--- config.mk ---
export PLATFORM = asap7
export DESIGN_NAME = cpu_multicycle
export DESIGN_NICKNAME = d
export VERILOG_FILES = /design/src/rtl/cpu_multicycle.sv
export SDC_FILE = /design/constraint.sdc
export NUM_CORES = 2
export LEC_CHECK = 0
export ABC_AREA = 1
export ABC_CLOCK_PERIOD_IN_PS = 2040
export BUFFER_PORTS_ARGS = -buffer_cell BUFx2_ASAP7_75t_R
export CORE_ASPECT_RATIO = 1.25
export CORE_MARGIN = 1.5
export CORE_UTILIZATION = 55
export CORNER = WC
export CTS_CLUSTER_DIAMETER = 50
export CTS_CLUSTER_SIZE = 12
export DETAILED_ROUTE_END_ITERATION = 12
export GPL_TIMING_DRIVEN = 0
export MAX_ROUTING_LAYER = M5
export PLACE_DENSITY_LB_ADDON = 0.15
export SYNTH_ARGS = -nofsm -noshare
export SYNTH_HDL_FRONTEND = slang
export SYNTH_SLANG_ARGS = --single-unit
export TNS_END_PERCENT = 5
--- constraint.sdc ---
# times in ps, capacitances in fF
create_clock -name clk -period 2040 [get_ports clk]
set_input_delay 204 -clock clk [delete_from_list [all_inputs] [get_ports clk]]
set_output_delay 204 -clock clk [all_outputs]
set_load 2 [all_outputs]
--- src/rtl/cpu_multicycle.sv ---
// cpu_multicycle: multi-cycle 32-bit-instruction core with one shared
// req/ready memory port. Instructions step through FETCH, DECODE, EXEC,
// MEM (loads/stores only) and WB (register writers only).
// Optional build macro CPU_MUL_EN: opcode 7 becomes an unsigned MUL
// (low DATA_W bits). When undefined, opcode 7 is a signed SLT and
// no multiplier is built.
module cpu_multicycle #(
    parameter int                DATA_W   = 32,
    parameter int                NREGS    = 16,
    parameter logic [DATA_W-1:0] RESET_PC = '0
) (
    input  logic              clk,
    input  logic              rst,
    output logic              mem_req,
    output logic              mem_we,
    output logic [DATA_W-1:0] mem_addr,
    output logic [DATA_W-1:0] mem_wdata,
    input  logic [DATA_W-1:0] mem_rdata,
    input  logic              mem_ready,
    output logic [DATA_W-1:0] pc,
    output logic [31:0]       instr,
    output logic              retire,
    output logic              halted
);
    localparam int SH_W = $clog2(DATA_W);
    localparam logic [DATA_W-1:0] PC_STEP = DATA_W'(32'd4);
    localparam logic [DATA_W-1:0] ONE     = DATA_W'(32'd1);

    localparam logic [3:0] OP_ADD     = 4'h0;
    localparam logic [3:0] OP_SUB     = 4'h1;
    localparam logic [3:0] OP_AND     = 4'h2;
    localparam logic [3:0] OP_OR      = 4'h3;
    localparam logic [3:0] OP_XOR     = 4'h4;
    localparam logic [3:0] OP_SLL     = 4'h5;
    localparam logic [3:0] OP_SRL     = 4'h6;
    localparam logic [3:0] OP_SLT_MUL = 4'h7;
    localparam logic [3:0] OP_ADDI    = 4'h8;
    localparam logic [3:0] OP_ORI     = 4'h9;
    localparam logic [3:0] OP_LW      = 4'hA;
    localparam logic [3:0] OP_SW      = 4'hB;
    localparam logic [3:0] OP_BEQ     = 4'hC;
    localparam logic [3:0] OP_JAL     = 4'hD;
    localparam logic [3:0] OP_JR      = 4'hE;
    localparam logic [3:0] OP_HALT    = 4'hF;

    typedef enum logic [2:0] {
        S_FETCH  = 3'd0,
        S_DECODE = 3'd1,
        S_EXEC   = 3'd2,
        S_MEM    = 3'd3,
        S_WB     = 3'd4,
        S_HALT   = 3'd5
    } state_t;

    state_t            state_r;
    logic [DATA_W-1:0] rf_r [NREGS];
    logic [DATA_W-1:0] pc_r, a_r, b_r, imm_r, result_r, next_pc_r;
    logic [DATA_W-1:0] mem_addr_r, mem_wdata_r;
    logic [31:0]       instr_r;
    logic              mem_req_r, mem_we_r, halted_r;

    logic [3:0]        op_s, rd_s, ra_s, rb_s;
    logic [DATA_W-1:0] alu_s, npc_s, pc_plus4_s, ea_s, br_tgt_s;
    logic              retire_s;

    assign op_s = instr_r[31:28];
    assign rd_s = instr_r[27:24];
    assign ra_s = instr_r[23:20];
    assign rb_s = instr_r[19:16];

    // ALU result, effective address and next-PC selection for the EXEC stage
    always_comb begin
        pc_plus4_s = pc_r + PC_STEP;
        br_tgt_s   = pc_r + imm_r;
        ea_s       = a_r + imm_r;
        alu_s      = '0;
        npc_s      = pc_plus4_s;
        case (op_s)
            OP_ADD:  alu_s = a_r + b_r;
            OP_SUB:  alu_s = a_r - b_r;
            OP_AND:  alu_s = a_r & b_r;
            OP_OR:   alu_s = a_r | b_r;
            OP_XOR:  alu_s = a_r ^ b_r;
            OP_SLL:  alu_s = a_r << b_r[SH_W-1:0];
            OP_SRL:  alu_s = a_r >> b_r[SH_W-1:0];
            OP_SLT_MUL: begin
`ifdef CPU_MUL_EN
                alu_s = a_r * b_r;
`else
                alu_s = ($signed(a_r) < $signed(b_r)) ? ONE : '0;
`endif
            end
            OP_ADDI: alu_s = ea_s;
            OP_ORI:  alu_s = a_r | DATA_W'(instr_r[15:0]);
            OP_LW:   alu_s = ea_s;
            OP_SW:   alu_s = ea_s;
            OP_BEQ:  npc_s = (a_r == b_r) ? br_tgt_s : pc_plus4_s;
            OP_JAL: begin
                alu_s = pc_plus4_s;
                npc_s = br_tgt_s;
            end
            OP_JR:   npc_s = a_r;
            default: alu_s = '0;
        endcase
    end

    // Retire marks the last cycle of an instruction; a store ends on its handshake
    always_comb begin
        retire_s = 1'b0;
        if (state_r == S_WB) begin
            retire_s = 1'b1;
        end else if (state_r == S_EXEC && (op_s == OP_BEQ || op_s == OP_JR)) begin
            retire_s = 1'b1;
        end else if (state_r == S_MEM && op_s == OP_SW && mem_req_r && mem_ready) begin
            retire_s = 1'b1;
        end else begin
            retire_s = 1'b0;
        end
    end

    // Control FSM, datapath latches, register file and memory port registers
    always_ff @(posedge clk) begin
        if (!rst) begin
            state_r     <= S_FETCH;
            pc_r        <= RESET_PC;
            instr_r     <= 32'h0;
            mem_req_r   <= 1'b0;
            mem_we_r    <= 1'b0;
            mem_addr_r  <= '0;
            mem_wdata_r <= '0;
            halted_r    <= 1'b0;
            a_r         <= '0;
            b_r         <= '0;
            imm_r       <= '0;
            result_r    <= '0;
            next_pc_r   <= '0;
            for (int i = 0; i < NREGS; i++) begin
                rf_r[i] <= '0;
            end
        end else begin
            case (state_r)
                S_FETCH: begin
                    if (!mem_req_r) begin
                        // only reached straight out of reset
                        mem_req_r  <= 1'b1;
                        mem_we_r   <= 1'b0;
                        mem_addr_r <= pc_r;
                    end else if (mem_ready) begin
                        mem_req_r <= 1'b0;
                        instr_r   <= 32'(mem_rdata);
                        state_r   <= S_DECODE;
                    end else begin
                        state_r <= S_FETCH;
                    end
                end
                S_DECODE: begin
                    a_r     <= rf_r[ra_s];
                    b_r     <= rf_r[rb_s];
                    imm_r   <= DATA_W'($signed(instr_r[15:0]));
                    state_r <= S_EXEC;
                end
                S_EXEC: begin
                    result_r  <= alu_s;
                    next_pc_r <= npc_s;
                    case (op_s)
                        OP_LW, OP_SW: begin
                            mem_req_r  <= 1'b1;
                            mem_we_r   <= (op_s == OP_SW);
                            mem_addr_r <= ea_s;
                            if (op_s == OP_SW) begin
                                mem_wdata_r <= b_r;
                            end else begin
                                mem_wdata_r <= mem_wdata_r;
                            end
                            state_r <= S_MEM;
                        end
                        OP_HALT: begin
                            halted_r <= 1'b1;
                            state_r  <= S_HALT;
                        end
                        OP_BEQ, OP_JR: begin
                            pc_r       <= npc_s;
                            mem_req_r  <= 1'b1;
                            mem_we_r   <= 1'b0;
                            mem_addr_r <= npc_s;
                            state_r    <= S_FETCH;
                        end
                        default: state_r <= S_WB;
                    endcase
                end
                S_MEM: begin
                    if (mem_ready) begin
                        if (op_s == OP_SW) begin
                            pc_r       <= pc_plus4_s;
                            mem_req_r  <= 1'b1;
                            mem_we_r   <= 1'b0;
                            mem_addr_r <= pc_plus4_s;
                            state_r    <= S_FETCH;
                        end else begin
                            mem_req_r <= 1'b0;
                            mem_we_r  <= 1'b0;
                            result_r  <= mem_rdata;
                            state_r   <= S_WB;
                        end
                    end else begin
                        state_r <= S_MEM;
                    end
                end
                S_WB: begin
                    if (rd_s != 4'd0) begin
                        rf_r[rd_s] <= result_r;
                    end else begin
                        rf_r[0] <= '0;
                    end
                    pc_r       <= next_pc_r;
                    mem_req_r  <= 1'b1;
                    mem_we_r   <= 1'b0;
                    mem_addr_r <= next_pc_r;
                    state_r    <= S_FETCH;
                end
                S_HALT: begin
                    mem_req_r <= 1'b0;
                    halted_r  <= 1'b1;
                    state_r   <= S_HALT;
                end
                default: state_r <= S_FETCH;
            endcase
        end
    end

    assign mem_req   = mem_req_r;
    assign mem_we    = mem_we_r;
    assign mem_addr  = mem_addr_r;
    assign mem_wdata = mem_wdata_r;
    assign pc        = pc_r;
    assign instr     = instr_r;
    assign retire    = retire_s;
    assign halted    = halted_r;
endmodule

# Yosys cells after proc, flatten, opt, wreduce, memory -nomap -nowiden
# Memories as Yosys holds them, arrays and structs flattened. A register that Yosys moved wholly into a read port is not among the register bits.
# Index checks and enable logic that the tools add are counted.
[op_classes]
muxes = 48
bitwise = 5
shifts = 2
reduce_logical = 28
magnitude_cmp = 1
n_eq_ne = 30
n_addsub = 5
[ops]
columns = ["operator", "count"]
rows = [
  ["$pmux 32 s11", 1],
  ["$mux 32", 9],
  ["$pmux 32 s3", 2],
  ["$pmux 32 s2", 2],
  ["$pmux 32 s4", 1],
  ["$add 32x32->32", 3],
  ["$add 32x3->32 const B", 1],
  ["$and 32x32->32", 1],
  ["$eq 32x32->1", 1],
  ["$eq 4x4->1 const B", 8],
  ["$lt 32x32->1", 1],
  ["$or 32x16->32", 1],
  ["$or 32x32->32", 1],
  ["$reduce_or 32->1", 1],
  ["$shl 32x5->32", 1],
  ["$shr 32x5->32", 1],
  ["$sub 32x32->32", 1],
  ["$xor 32x32->32", 1],
  ["$mux 1", 23],
  ["$eq 4x3->1 const B", 4],
  ["$pmux 3 s5", 1],
  ["$reduce_and 3->1", 4],
  ["$ne 2x2->1 const B", 5],
  ["$mux 3", 3],
  ["28 further kinds", 42],
]
[totals]
word_cells = 131
ff_bits = 214
ram_bits = 512
out_inout_bits = 132
mem_count = 1
in_bits = 35
[memory_table]
columns = ["name", "depth", "word_bits", "rd", "rd_ports_with_merged_regs", "write_ports", "line_no", "source"]
rows = [
  ["rf_r", 16, 32, 2, 2, 16, "56", "logic [DATA_W-1:0] rf_r [NREGS];"],
]

# Longest topological paths before layout
[logic_depth]
ltp_word = 7
mapped_depth = 19
ltp_nobuf = 18

# Worst setup path after synthesis
# OpenSTA, ideal clock, no wires.
[synth_timing]
path_type = "register -> register"
startpoint = "register a_r[7], read port of rf_r"
endpoint = "register result_r[31]"
period_less_slack_ps = 718.8
setup_ps = 29.9
path_stages_with_launch = 20
n_path_buf = 1
t_required_ps = 2010.1
path_slack_ps = 1321.2
t_arrival_ps = 689.0
cell_sequence = "DFFHQNx1 -> BUFx4f -> XOR2x2 -> INVx1 -> NAND2x1 -> NOR2x1 -> NAND2x1 -> AOI21x1 -> OAI21x1 -> AOI21x1 -> OA211x2 -> AOI21x1 -> FAx1 -> AO221x1 -> NOR3x1 -> OAI21x1 -> AOI211x1 -> OAI21x1 -> OAI21x1 -> AOI21x1"
[synth_via]
elab_chain_len = 3
word_cells_on_any_way = 7
cone_classes = "3 x add/sub; 2 x shift; 2 x mux"
[synth_lines]
columns = ["item", "line_no", "source"]
rows = [
  ["start: declaration", "57", "logic [DATA_W-1:0] pc_r, a_r, b_r, imm_r, result_r, next_pc_r;"],
  ["$add 32x32->32 (tied with other cells)", "79", "OP_ADD: alu_s = a_r + b_r;"],
  ["$pmux 32 s11 *", "78", "case (op_s)"],
  ["$pmux 32 s2 *", "141", "case (state_r)"],
  ["end signal: assignment", "163", "result_r <= alu_s;"],
  ["end signal: assignment", "202", "result_r <= mem_rdata;"],
  ["end: declaration", "57", ""],
]
# Mark *: on every way between the ends. The rest lies on a longest branch, timed or not.
# A chain may end at the register's enable or synchronous reset.

# Final worst setup path
[layout_timing]
startpoint = "register a_r[5], read port of rf_r"
endpoint = "register result_r[31]"
# Same word-level chain as after synthesis.

==> results.md <==
* WS Path Type: flop to flop
* Vias at 78200
* RSZ-0062 raised after global routing: false
* CTS Hold Bufs at 0
* Setup TNS at 0 ps
* First drt pass iteration count at 5
* Worst R2R Path Depth at 18
* Static Leak at 12800 nW
* Largest stage delay on the critical path at 132 ps
* Relative max-transition margin at 23.5%
* Commonest non-fill, non-tap cell in the layout: BUFx2
* Via density per instance at 9.50
* Top Usage Layer GRT: M3
* CTS tree: done
* Final setup viols at 0
* M4 GRT Util at 7.29%
* Tmin final at 1008 ps
* CP max FO at 10
* CTS resizes at 0
* Synth area leaders: DFFHQNx1 26%, BUFx2 8.6%, OA21x2 7.7%
* Synth area leader: DFFHQNx1
* Antenna violation net count after detailed routing at 0
* Hold path depth at 1
* Syn_nets at 7625
* M2 Use GR at 42.1%
* Total GRT Usage at 29.1%
* First-pass GRT wire length at 46800 µm
* Cell variety after synth at 49
* Worst-path cell chain: BUFx2, INVx1, NAND2x1, OAI21x1, AOI21x1, AOI21x1, OAI21x1, AOI21x1, OA211x2, AOI21x1, FAx1, AO221x1, NOR3x1, OAI21x1, AOI211x1, OAI21x1, OAI21x1, AOI21x1
* Placer Congestion at 0.950
* Crit end category: flop
* Largest net degree at the start of global routing at 13
* Congestion Overflow GR at 0
* Peak supply drop at 0.909 mV
* Main flop type after synthesis: DFFHQNx1
* IO Pins at 167
* Fmax at 992 MHz
* CP required at 2141 ps
* Initial DRC count at 2046
* Fin. max-slew vios at 0
* Routed WL at 35400 µm
* M4 wire length at 5410 µm
* Layout cell share with drive strength beyond 1 at 32.5%
* Core area at 0.00154 mm²
* Slowest-stage cell, CP: DFFHQNx1
* Wl on M2 at 9530 µm
* Fin crit share at 49.4%
* Port bufs at 165
* Fin area at 914 µm²
* Clock root cell: BUFx16f
* Most frequent cells in the layout: 1172 x BUFx2, 965 x INVx1, 758 x DFFHQNx1
* DRC viols at 0
* Syn avg cell area at 0.113 µm²
* Starting Density at 55.5%
* Syn-to-layout area delta at 6.73%
* Max-Cap Viols at 0
* Hold WC Path Type: flop to flop
* Antenna fix cells at 0
* Synth Cell Area at 856 µm²
* #FFs+latches synth at 758
* Die X at 38.3 µm
* Die Ht at 47.1 µm
* Total power per unit cell area at 1370 mW/mm²
* Clock latency on the worst-skew pair at 137 ps
* Worst EP arrival at 1108 ps
* Least-Margin Pin Slew at 245 ps
* Reg clk slew, reported paths at 17 ps
* CTS H-tree lvls at 3
* Critical Path Start Type: flop
* Async set-reset flop share out of synthesis at 0%
* Total setup buffers inserted after CTS at 0
* Synth Instances at 7585
* PnR worst setup slack at 1032 ps
* Grt M3 use at 48.3%
* Final net count at 7865
* DP HPWL at 28100 µm
* Outcome: complete, no violations
* Vias in the first global route at 64200
* Hold Fails Final Rpt at 0
* Top cell type's share of synthesized area at 25.8%
* Place WS at 1079 ps
* Routed WL per cell at 4.30 µm
* Seq/Total Area, Yosys at 25.8%
* Post-Route Skew at 17.0 ps
* YS warnings at 1
* Max Root-Sink Buffers at 3
* Die area at 0.00180 mm²
* M3 routed WL at 17400 µm
* Row cnt at 162
* Clk sink count at 758
* Placed instance area at 880 µm²
* Num CTS Buffers at 73
[Yosys cell counts (28+ instances only)]
| library cell | n |
|---|---|
| NAND2x1 | 725 |
| OAI22x1 | 115 |
| OAI21x1 | 364 |
| OR3x1 | 50 |
| AO221x1 | 140 |
| BUFx2 | 1007 |
| AOI211x1 | 28 |
| NAND3x1 | 45 |
| INVx1 | 965 |
| AO21x1 | 621 |
| MAJx2 | 29 |
| AOI21x1 | 450 |
| AO22x1 | 70 |
| AO32x1 | 404 |
| XOR2x2 | 115 |
| OA211x2 | 140 |
| XNOR2x2 | 43 |
| AND2x2 | 194 |
| NOR2x1 | 373 |
| AND3x1 | 86 |
| DFFHQNx1 | 758 |
| OA21x2 | 648 |
[power by group]
group | internal [mW] | total (mW) | leakage [nW] | switching [mW]
Clock | 0.281 | 0.428 | 740 | 0.146
Combinational | 0.155 | 0.439 | 10100 | 0.274
Sequential | 0.367 | 0.381 | 1920 | 0.0120
Total | 0.803 | 1.25 | 12800 | 0.432
[cells by family after synthesis]
group	synth area share, %
AOI/OAI and AO/OA	39.4
buffers and inverters	14.4
and+or+nand+nor	16.8
DFF	25.8
xor gates and xnor gates	3.06
adders and majority gates	0.564
[registers in the layout (all words and copies together) (netlist names)]
signal / cells
mem_wdata: 32
imm_r: 16
pc: 32
a_r: 32
b_r: 32
halted: 1
rf_r: 480
next_pc_r: 32
instr: 32
result_r: 32
mem_req: 1
state_r: 3
mem_addr: 32
mem_we: 1
[path summary, 6_finish.rpt]
kind / start / to / slack, ps
worst max register to register: a_r[5] / result_r[31] / 1032
worst max-delay path: a_r[5] / result_r[31] / 1032
worst min register to register: rf_r[12][22] / rf_r[12][22] / 82
worst min-delay path: rf_r[12][22] / rf_r[12][22] / 82
[per-stage QoR]
stage               hold WS [ps]  std cells  util, %  total power, mW
floorplan                   78.2       7585        -            0.713
global route                85.0       8237     59.2             1.26
finish                      82.4       8237     59.2             1.25
detailed placement          81.1       8156     57.0            0.813
CTS                         82.6       8237     59.2             1.23
global placement            81.2       8156     57.0            0.811
[layout make-up]
type                            count  area (µm²)
Clock buffer                       75        31.8
Clock inverter                      6        1.98
Buffer                           1057        79.7
Inverter                          985        43.5
Tap cell                          406        11.8
Multi-Input combinational cell   4785         512
Sequential cell                   758         221
Timing Repair Buffer              165        12.0
Fill cell                        8786         629
[critical path: cells and delay by family, from the launching register on]
family / cells / cell delay, ps
buffers and inverters: 2 / 224
adder cells (fa/ha/maj): 1 / 70
AND/OR/NAND/NOR: 2 / 86
AO/OA/AOI/OAI: 13 / 455
flip-flops: 1 / 132
[metal layers]
metal  part of all wire (%)  vias up
M1                        -    26000
M2                       27    42000
M3                       49     8709
M4                       15     1515
M5                      8.6        0
M6                        0        0
M7                        0        -
No activity file was read; power rests on OpenSTA's default activity.
